--- config.mk ---
export PLATFORM = asap7
export DESIGN_NAME = fetch_stage
export DESIGN_NICKNAME = d
export VERILOG_FILES = /design/src/rtl/fetch_stage.sv
export SDC_FILE = /design/constraint.sdc
export NUM_CORES = 1
export LEC_CHECK = 0
export BUFFER_PORTS_ARGS = -buffer_cell BUFx2_ASAP7_75t_R
export CELL_PAD_IN_SITES_DETAIL_PLACEMENT = 0
export CELL_PAD_IN_SITES_GLOBAL_PLACEMENT = 1
export CORE_UTILIZATION = 45
export CORNER = WC
export DETAILED_ROUTE_END_ITERATION = 6
export PLACE_DENSITY_LB_ADDON = 0.1
export SYNTH_ARGS = -nofsm -noshare
export SYNTH_HDL_FRONTEND = slang
export SYNTH_SLANG_ARGS = --single-unit
--- constraint.sdc ---
# times in ps, capacitances in fF
create_clock -name clk -period 550 [get_ports clk]
set_input_delay 27.5 -clock clk [delete_from_list [all_inputs] [get_ports clk]]
set_output_delay 27.5 -clock clk [all_outputs]
set_load 2 [all_outputs]
--- src/rtl/fetch_stage.sv ---
// rtl/fetch_stage.sv - instruction fetch stage with PC, two-byte assembly and IF/ID register
module fetch_stage #(
    parameter int unsigned          ADDR_W   = 8,
    parameter int unsigned          DATA_W   = 8,
    parameter logic [ADDR_W-1:0]    RESET_PC = 8'h00
) (
    input  logic              clk,
    input  logic              rst,
    input  logic              pc_en_i,
    input  logic              if_id_en_i,
    input  logic              flush_i,
    input  logic              bt_i,
    input  logic [ADDR_W-1:0] bt_target_i,
    output logic [ADDR_W-1:0] imem_addr_o,
    input  logic [DATA_W-1:0] imem_data_i,
    output logic [DATA_W-1:0] if_id_instr_o,
    output logic [DATA_W-1:0] if_id_imm_o,
    output logic [ADDR_W-1:0] if_id_pc_next_o,
    output logic              if_id_valid_o
);

    typedef enum logic {ST_OP = 1'b0, ST_IMM = 1'b1} state_t;

    state_t            state_q, state_d;
    logic [ADDR_W-1:0] pc_q, pc_d;
    logic [DATA_W-1:0] op_hold_q, op_hold_d;
    logic [DATA_W-1:0] instr_q, instr_d;
    logic [DATA_W-1:0] imm_q, imm_d;
    logic [ADDR_W-1:0] pc_next_q, pc_next_d;
    logic              valid_q, valid_d;

    logic              advance;
    logic              two_byte;
    logic [ADDR_W-1:0] pc_inc;

    // A flush with IF/ID enabled turns the fetch slot into a bubble, so the PC must not move either.
    assign advance  = pc_en_i & if_id_en_i & ~flush_i;
    assign two_byte = (imem_data_i[7:4] == 4'hC);
    assign pc_inc   = pc_q + ADDR_W'(1);

    always_ff @(posedge clk or posedge rst) begin
        if (rst) begin
            state_q   <= ST_OP;
            pc_q      <= RESET_PC;
            op_hold_q <= '0;
            instr_q   <= '0;
            imm_q     <= '0;
            pc_next_q <= '0;
            valid_q   <= 1'b0;
        end else begin
            state_q   <= state_d;
            pc_q      <= pc_d;
            op_hold_q <= op_hold_d;
            instr_q   <= instr_d;
            imm_q     <= imm_d;
            pc_next_q <= pc_next_d;
            valid_q   <= valid_d;
        end
    end

    always_comb begin
        state_d   = state_q;
        pc_d      = pc_q;
        op_hold_d = op_hold_q;
        if (bt_i) begin
            state_d   = ST_OP;
            pc_d      = bt_target_i;
            op_hold_d = '0;
        end else if (advance) begin
            pc_d = pc_inc;
            if (state_q == ST_OP) begin
                if (two_byte) begin
                    op_hold_d = imem_data_i;
                    state_d   = ST_IMM;
                end
            end else begin
                state_d = ST_OP;
            end
        end
    end

    always_comb begin
        instr_d   = instr_q;
        imm_d     = imm_q;
        pc_next_d = pc_next_q;
        valid_d   = valid_q;
        if (bt_i || (if_id_en_i && !advance) ||
            (advance && state_q == ST_OP && two_byte)) begin
            instr_d   = '0;
            imm_d     = '0;
            pc_next_d = '0;
            valid_d   = 1'b0;
        end else if (advance) begin
            pc_next_d = pc_inc;
            valid_d   = 1'b1;
            if (state_q == ST_OP) begin
                instr_d = imem_data_i;
                imm_d   = '0;
            end else begin
                instr_d = op_hold_q;
                imm_d   = imem_data_i;
            end
        end
    end

    assign imem_addr_o     = pc_q;
    assign if_id_instr_o   = instr_q;
    assign if_id_imm_o     = imm_q;
    assign if_id_pc_next_o = pc_next_q;
    assign if_id_valid_o   = valid_q;

endmodule

==> results.yml, run 1 <==
logic_synthesis:
  synth-main-ff-cell: "DFFASRHQNx1"
  syn_inst: 217
  synth_seq_cells: 42
  yosys-top-cells-count: "DFFASRHQNx1 (42), INVx1 (42), BUFx2 (21)"
  yosysSeqAreaShare: 0.498
  yosysTopAreaCellShare: 0.498
  async_flop_share: 1.00
  yosys-top-cells-area: "DFFASRHQNx1 (50%), OAI22x1 (6.8%), INVx1 (5.8%)"
  syn_area_um2: 31.9
  yosys.area.top_type: "DFFASRHQNx1"
  syn_avg_cell_area_um2: 0.147
  yosys_warnings: 1
  ys_types: 27
critical_path:
  crit_type: "reg -> reg"
  startpoint_type: "register"
  crit_path_max_fanout: 8
  worst-endpoint-arrival_ps: 467
  end_kind: "register"
  worstPathRequired_ps: 604
cts:
  clk_pin_slew_ps: 57
  root_buffer: "BUFx2"
  numClockSinks: 42
  clk_latency_ps: 80
  cts_tree: "done"
  clk_path_buf_depth: 2
  cts_setup_buffers: 0
  htree_levels: 2
  cts_made_buffers: 5
sta:
  drv_slew: 0
  hold_viol: 0
  whs_ps: 5.40
  relSlewSlack: 0.249
  tns_ps: 0
  tightestPinTransition_ps: 240
  min_period_ps: 413
  fin_crit_sh: 0.750
  rsz0062_at_grt: "no"
  setup_viol: 0
  fmax_mhz: 2420
  clock-skew-final_ps: 8.15
worst_hold_path:
  hold_path.class: "in -> async"
route:
  drt_iter0_markers: 43
  wire_per_inst_um: 1.58
  ant_nets: 0
  vias: 2275
  finalWirelength_um: 605
  drtPass1Iterations: 2
  drc: 0
  avgViaCountPerCell: 5.94
cells_and_area:
  area_growth_pct: 25.4
  drive_gt1_frac: 0.409
  stdcell_count: 383
  nNetsFinal: 344
  num_antenna_cells: 0
global_routing:
  grt_max_degree: 28
  grt.overflow.total: 0
  grt_first_pass_wirelength_um: 997
  grt_use_total: 0.0709
  grt_pass1_vias: 2164
pwr:
  p_leak_nw: 381
  power_density_mw_per_mm2: 2700
  irDropWorstVdd_mv: 0.878
floorplan:
  start_util: 0.471
  die_height_um: 10.4
  core.rowCount: 30
  coreArea_um2: 67.8
  dieArea_um2: 109
  ioPinCount: 55
  chipWidth_um: 10.4
place:
  gp_routability_congestion: 0.541
  port_buffers: 54
  dp.cells: 348
  hpwl_um: 435
outcome:
  status: "completed"
flow_run:
  cap_violations: 0
[cell families after synthesis]
| group | after synthesis | synth area share |
|---|---|---|
| AO/OA/AOI/OAI | 57 | 0.212 |
| XOR/XNOR | 11 | 0.0552 |
| buffers and inverters | 68 | 0.123 |
| flip-flops | 42 | 0.498 |
| other | 1 | 0.00137 |
| AND/OR/NAND/NOR | 38 | 0.110 |
[metrics by stage]
step	util	instance area (um^2)	setup slack, ps	power [mW]
final	0.591	40.1	137	0.108
after global routing	0.591	40.1	130	0.113
after CTS	0.591	40.1	138	0.109
after detailed placement	0.553	37.5	145	0.0746
after global placement	0.553	37.5	151	0.0745
after floorplan	-	33.7	158	0.0689
[cell usage in the layout (no fill, tap or decap), types with 2 or more instances in the layout]
master / n
AOI21x1: 4
INVx1: 41
BUFx2: 90
AO32x1: 9
OR3x1: 3
OR4x1: 3
NOR2x1: 5
NAND2x1: 10
OR4x2: 3
OA211x2: 5
OAI22x1: 15
TIEHIx1: 42
OA21x2: 8
OAI21x1: 2
AND2x2: 6
OR2x2: 4
DFFASRHQNx1: 42
AO21x1: 12
XNOR2x2: 11
[critical path, cell delays in order (launching register included)]
cell and delay (ps):
DFFASRHQNx1 140, OR5x1 100, OR4x2 76, XNOR2x2 45
AO21x1 26
[area by class of cell]
| class | count | area, um^2 |
|---|---|---|
| fillers | 432 | 27.7 |
| flip-flops and latches | 42 | 15.9 |
| multi-input cells | 106 | 12.1 |
| repair buffers | 83 | 6.05 |
| inverters | 42 | 1.85 |
| tie cells | 42 | 1.84 |
| well taps | 60 | 1.75 |
| clock buffers | 7 | 0.510 |
| clock inverters | 1 | 0.0729 |
[routing by layer]
metal / global-route usage / part of all wire / vias up / wire [um]
M2: 0.161 / 0.41 / 1245 / 251
M1: - / - / 869 / -
M4: 0.0299 / 0.091 / 32 / 55
M7: 0 / 0 / - / 0
M3: 0.131 / 0.44 / 129 / 267
M5: 0.0281 / 0.050 / 0 / 30
M6: 0 / 0 / 0 / 0
[where the power goes]
part | internal [mW] | switching, mW | total [mW]
sequential | 0.0454 | 0.00259 | 0.0481
combinational | 0.0130 | 0.0141 | 0.0274
clock | 0.0107 | 0.0219 | 0.0326
[state kept, by name, summed over array words and instances, names as in the netlist]
signal / cells
state_q: 1
if_id_instr_o: 8
if_id_imm_o: 8
imem_addr_o: 8
op_hold_q: 8
if_id_valid_o: 1
if_id_pc_next_o: 8
[path summary, 6_finish.rpt]
kind / startpoint / end / slack, ps / cells past startpoint
max: imem_addr_o[0] / imem_addr_o[5] / 137 / 4
min: rst / if_id_instr_o[7] / 5 / 3
max reg2reg: imem_addr_o[0] / imem_addr_o[5] / 137 / 4
min reg2reg: if_id_instr_o[3] / if_id_instr_o[3] / 80 / 1
max in group asynchronous: rst / imem_addr_o[7] / 389 / 4
min in group clk: bt_i / state_q / 9 / 3
[timing repair]
item,CTS,global route
hold endpoints to repair,57,0
hold buffers,27,0
gates resized for setup,0,0
endpoints found under the setup margin,0,0
Power figures use the tool's default switching activity.
==> run 2, diff against run 1 <==
--- a/config.mk
+++ b/config.mk
@@ -5,10 +5,11 @@
 export SDC_FILE = /design/constraint.sdc
 export NUM_CORES = 1
 export LEC_CHECK = 0
+export ABC_AREA = 1
 export BUFFER_PORTS_ARGS = -buffer_cell BUFx2_ASAP7_75t_R
 export CELL_PAD_IN_SITES_DETAIL_PLACEMENT = 0
 export CELL_PAD_IN_SITES_GLOBAL_PLACEMENT = 1
-export CORE_UTILIZATION = 45
+export CORE_UTILIZATION = 40
 export CORNER = WC
 export DETAILED_ROUTE_END_ITERATION = 6
 export PLACE_DENSITY_LB_ADDON = 0.1
==> constraint.sdc (replaced) <==
# times in ps, capacitances in fF
create_clock -name clk -period 366 [get_ports clk]
set_input_delay 18.3 -clock clk [delete_from_list [all_inputs] [get_ports clk]]
set_output_delay 18.3 -clock clk [all_outputs]
set_load 2 [all_outputs]
==> run 2 against run 1 <==
Global-route usage down 0.36 points. Synthesized area up 5.5%. Non-clock buffer count up 15. Combinational power up 78%. Sequential cell count unchanged. Critical endpoint is now if_id_instr_o[3]. Largest power group unchanged.
==> results.yml, run 2 <==
logic_synthesis:
  synth-compound-area-share: 0.193
  ys_types: 28
  async_flop_share: 1.00
  yosys.area.top_type: "DFFASRHQNx1"
  synth_comb_area_leader: "simple AND/OR/NAND/NOR gates"
  yosys-top-cells-count: "DFFASRHQNx1 (42), INVx1 (42), NAND2x1 (39)"
  synthAdderAreaFrac: 0
  synth_seq_cells: 42
  yosys_warnings: 1
  yosysSeqAreaShare: 0.473
  syn_area_um2: 33.7
  syn_inst: 233
  syn_avg_cell_area_um2: 0.145
  synth-main-ff-cell: "DFFASRHQNx1"
  yosysTopAreaCellShare: 0.473
  yosys-top-cells-area: "DFFASRHQNx1 (47%), OAI21x1 (11%), NAND2x1 (10%)"
  yosys.area_share.simple: 0.202
  synth_xor_area_frac: 0.0286
floorplan:
  dieArea_um2: 125
  core.rowCount: 33
  chipWidth_um: 11.2
  ioPinCount: 55
  coreArea_um2: 81.3
  die_height_um: 11.2
  start_util: 0.414
pwr:
  p_seq_frac: 0.420
  power_density_mw_per_mm2: 3940
  p_leak_nw: 433
  power_frac_clock: 0.300
  p_sw_frac: 0.369
  p_int_mw: 0.109
  net-switching-power_mw: 0.0643
  pwr-share-comb: 0.280
  irDropWorstVdd_mv: 1.69
sta:
  min_period_ps: 350
  hold_viol: 0
  fin_crit_sh: 0.958
  tightestPinTransition_ps: 181
  tns_ps: 0
  clock-skew-final_ps: 8.54
  relSlewSlack: 0.435
  setup_viol: 0
  setup_ws_ps: 15.5
  rsz0062_at_grt: "no"
  fmax_mhz: 2850
  drv_slew: 0
critical_path:
  startpoint_type: "register"
  worst-endpoint-arrival_ps: 398
  end_kind: "register"
  reg2regPathDepth: 5
  cp_cell_sequence: "BUFx2, INVx3, NOR2x1, AO21x1, OAI21x1"
  slowest_stage: "DFFASRHQNx1"
  rrSetupSlack_ps: 16
  critPathBufInv: 2
  critical_path.top_delay_family: "flip-flops"
  crit_path_max_fanout: 19
  crit_type: "reg -> reg"
  r2r_start: "state_q"
  worstPathRequired_ps: 414
  slowest_delay_ps: 116
  r2r-end: "if_id_instr_o[3]"
cts:
  cts_tree: "done"
  htree_levels: 2
  clk_pin_slew_ps: 59
  cts_made_buffers: 5
  clk_latency_ps: 80
  numClockSinks: 42
  clk_path_buf_depth: 2
  root_buffer: "BUFx2"
cells_and_area:
  fillers: 489
  regArea_um2: 15.9
  nNetsFinal: 390
  drive_gt1_frac: 0.356
  multi_input_area_um2: 14.3
  final_common_cell: "BUFx2"
  num_antenna_cells: 0
  layout_common_cells: "BUFx2 (100), DFFASRHQNx1 (42), TIEHIx1 (42)"
  area_growth_pct: 31.1
global_routing:
  grt_max_degree: 29
  grt_use_total: 0.0672
  grt.overflow.total: 0
  grt_first_pass_wirelength_um: 1070
  grt_pass1_vias: 2354
route:
  drt_iter0_markers: 27
  wire_per_inst_um: 1.48
  drc: 0
  finalWirelength_um: 641
  vias: 2378
  avgViaCountPerCell: 5.48
  drtPass1Iterations: 4
  ant_nets: 0
worst_hold_path:
  hold_end: "imem_addr_o[0]"
  hold_path.class: "in -> reg"
  holdPathStages: 5
  hp-start: "bt_target_i[0]"
flow_run:
  cap_violations: 0
place:
  gp_routability_congestion: 0.522
  port_buffers: 54
  dpl_worst_slack_ps: 1.44
  hpwl_um: 471
outcome:
  status: "completed"
## run 2: changes by cell type after synthesis, sizes merged, moves of 5 or more
| cell | delta |
|---|---|
| NAND2 | +32 |
| OAI21 | +30 |
| BUF | -15 |
| OAI22 | -14 |
| XNOR2 | -11 |
| NOR2 | +10 |
| AO32 | -7 |
| AOI22 | +7 |
| INV | +7 |
| OA21 | -7 |
| OR4 | -6 |
| XOR2 | +6 |
| OA211 | -5 |
| OR2 | -5 |
## run 2: through the flow
step | hold slack (ps) | instances | power (mW) | area, um^2 | utilization
after detailed placement | 49.4 | 392 | 0.119 | 41.0 | 0.504
final | 5.17 | 434 | 0.174 | 44.2 | 0.543
after global routing | 1.45 | 434 | 0.182 | 44.2 | 0.543
after floorplan | 23.2 | 274 | 0.107 | 35.5 | -
after CTS | 0.577 | 432 | 0.175 | 44.0 | 0.541
after global placement | 48.6 | 392 | 0.119 | 41.0 | 0.504
## run 2: kinds of logic after synthesis
group | after synthesis
AO/OA/AOI/OAI | 56
XOR/XNOR | 6
buffers and inverters | 60
flip-flops | 42
other | 1
AND/OR/NAND/NOR | 68
## run 2: final cells by class
class                   instances  share of cell area
repair buffers                 98               0.165
clock buffers                   6              0.0122
multi-input cells             130               0.323
well taps                      66              0.0436
clock inverters                 1             0.00165
tie cells                      42              0.0416
flip-flops and latches         42               0.361
inverters                      49              0.0525
## run 2: per-layer routing
metal / global-route usage / vias to the layer above / part of all wire / routed length (um)
M1: - / 937 / - / -
M2: 0.150 / 1301 / 0.40 / 256
M3: 0.130 / 107 / 0.47 / 302
M4: 0.0279 / 33 / 0.084 / 54
M5: 0.0223 / 0 / 0.042 / 27
M6: 0 / 0 / 0 / 0
M7: 0 / - / 0 / 0
## run 2: how the worst max path moves through the flow
| stage | slack [ps] | cells after the start | endpoint | start |
|---|---|---|---|---|
| after floorplan | 20 | 6 | op_hold_q[0] | state_q |
| after global placement | 7 | 5 | if_id_instr_o[0] | state_q |
| after detailed placement | 1 | 5 | if_id_instr_o[0] | state_q |
| after CTS | 17 | 5 | op_hold_q[0] | state_q |
| after global routing | 5 | 5 | op_hold_q[2] | state_q |
| final | 16 | 5 | if_id_instr_o[3] | state_q |
## run 2: worst register-to-register path, stage delays in order (launching register included)
cell	delay [ps]
DFFASRHQNx1	116
BUFx2	59
INVx3	54
NOR2x1	33
AO21x1	39
OAI21x1	19
## run 2: what timing repair did
| action | CTS | global route |
|---|---|---|
| setup buffers | 0 | 0 |
| endpoints found under the setup margin | 4 | 0 |
| gates resized for setup | 1 | 0 |
| hold buffers | 33 | 2 |
| hold endpoints to repair | 44 | 2 |
## run 2: power by group through the flow
stage | sequential, mW | combinational [mW] | clock, mW
after floorplan | 0.0753 | 0.0319 | 0
after global placement | 0.0754 | 0.0437 | 0
after detailed placement | 0.0753 | 0.0440 | 0
after CTS | 0.0732 | 0.0487 | 0.0534
after global routing | 0.0734 | 0.0517 | 0.0566
final | 0.0731 | 0.0487 | 0.0523
==> run 3, diff against run 2 <==
--- a/config.mk
+++ b/config.mk
@@ -9,6 +9,7 @@
 export BUFFER_PORTS_ARGS = -buffer_cell BUFx2_ASAP7_75t_R
 export CELL_PAD_IN_SITES_DETAIL_PLACEMENT = 0
 export CELL_PAD_IN_SITES_GLOBAL_PLACEMENT = 1
+export CORE_ASPECT_RATIO = 1.4
 export CORE_UTILIZATION = 40
 export CORNER = WC
 export DETAILED_ROUTE_END_ITERATION = 6
==> run 3 against run 2 <==
First-iteration DRC count fell by 19%. Critical path type unchanged. Critical endpoint is now if_id_instr_o[5]. Die area rose by 0.40%. Via count fell by 2.8%. Non-clock buffer count rose by 1.
==> results.yml, run 3 (synthesis results as in run 2) <==
cells_and_area:
  drive_gt1_frac: 0.358
  layout_common_cells: "BUFx2 (102), DFFASRHQNx1 (42), TIEHIx1 (42)"
  area_growth_pct: 32.7
  fillers: 477
  final_area_um2: 44.7
  final_util: 0.550
  final_common_cell: "BUFx2"
  nNetsFinal: 391
  num_antenna_cells: 0
floorplan:
  start_util: 0.414
  dieArea_um2: 125
  coreArea_um2: 81.3
  die_height_um: 12.9
  core.rowCount: 39
  ioPinCount: 55
  chipWidth_um: 9.76
sta:
  whs_ps: 4.31
  fin_crit_sh: 0.938
  tightestPinTransition_ps: 187
  rsz0062_at_grt: "no"
  hold_viol: 0
  fmax_mhz: 2910
  drv_slew: 0
  min_period_ps: 343
  relSlewSlack: 0.417
  setup_viol: 0
  clock-skew-final_ps: 6.12
  tns_ps: 0
global_routing:
  grt.overflow.total: 0
  grt_first_pass_wirelength_um: 1050
  grt_max_degree: 26
  grt_use_total: 0.0646
  grt_pass1_vias: 2336
route:
  ant_nets: 0
  wl_m2_um: 216
  drtPass1Iterations: 2
  vias: 2312
  wire_per_inst_um: 1.37
  finalWirelength_um: 612
  avgViaCountPerCell: 5.17
  wl_m4_um: 37
  drt_iter0_markers: 22
  routed.top_layer: "M5"
  wl_m3_um: 328
  drc: 0
pwr:
  irDropWorstVdd_mv: 1.89
  p_leak_nw: 436
  power_density_mw_per_mm2: 4110
place:
  port_buffers: 54
  dpl_cell_area_um2: 41.2
  gp_routability_congestion: 0.510
  hpwl_um: 459
critical_path:
  slowest_stage: "DFFASRHQNx1"
  critPathBufInv: 2
  cp_cell_sequence: "BUFx2, INVx3, NOR2x1, AO21x1, OAI21x1"
  worst-endpoint-arrival_ps: 392
  end_kind: "register"
  worstPathRequired_ps: 414
  crit_path_max_fanout: 19
  startpoint_type: "register"
  slowest_delay_ps: 115
  crit_type: "reg -> reg"
  critical_path.top_delay_family: "flip-flops"
cts:
  root_buffer: "BUFx2"
  htree_levels: 2
  clk_path_buf_depth: 2
  cts_tree: "done"
  clk_pin_slew_ps: 61
  numClockSinks: 42
  cts_made_buffers: 5
  clk_latency_ps: 79
outcome:
  status: "completed"
worst_hold_path:
  hold_path.class: "in -> reg"
flow_run:
  cap_violations: 0
[run 3: routing by layer]
metal  GRT usage  up-vias
M3         0.141       89
M4        0.0229       37
M5        0.0262        0
M6             0        0
M2         0.125     1247
M1             -      939
M7             0        -
[run 3: per-stage QoR]
step           instances  setup WS [ps]  total power, mW
3_3_place_gp         403           10.0            0.119
2_1_floorplan        274           20.0            0.107
6_report             447           22.6            0.184
5_1_grt              447           4.61            0.191
3_5_place_dp         403           5.14            0.119
4_1_cts              441           18.8            0.185
[run 3: power by group]
part / leakage, nW / switching (mW) / internal, mW / total (mW)
combinational: 340 / 0.0279 / 0.0200 / 0.0482
clock: 13.2 / 0.0333 / 0.0289 / 0.0623
sequential: 82.1 / 0.00275 / 0.0703 / 0.0731
total: 436 / 0.0640 / 0.119 / 0.184
[run 3: worst min-delay path, delay by kind of cell]
family | cells | cell delay (ps)
buffers and inverters | 2 | 52
AOI/OAI and AO/OA | 2 | 36
and+or+nand+nor | 1 | 15
[run 3: timing repair]
action                                  in CTS  in global routing
hold endpoints to repair                    50                  6
endpoints found under the setup margin       5                  0
setup buffers                                0                  0
hold buffers                                31                  6
resized for setup                            1                  0
[run 3: area by class of cell]
cell class | instances | area, um^2 | area share
Timing Repair Buffer | 99 | 7.30 | 0.163
Tap cell | 78 | 2.27 | 0.0509
Sequential cell | 42 | 15.9 | 0.356
Tie cell | 42 | 1.84 | 0.0411
Multi-Input combinational cell | 130 | 14.3 | 0.319
Inverter | 49 | 2.32 | 0.0519
Clock buffer | 7 | 0.773 | 0.0173
[run 3: worst paths after layout]
path	from	to	slack, ps	cells past startpoint
max	state_q	if_id_instr_o[5]	23	5
min	imem_data_i[0]	if_id_instr_o[0]	4	5
max reg2reg	state_q	if_id_instr_o[5]	23	5
min reg2reg	op_hold_q[6]	op_hold_q[6]	85	1
max in group asynchronous	rst	if_id_imm_o[4]	219	5
min in group asynchronous	rst	if_id_instr_o[0]	8	4
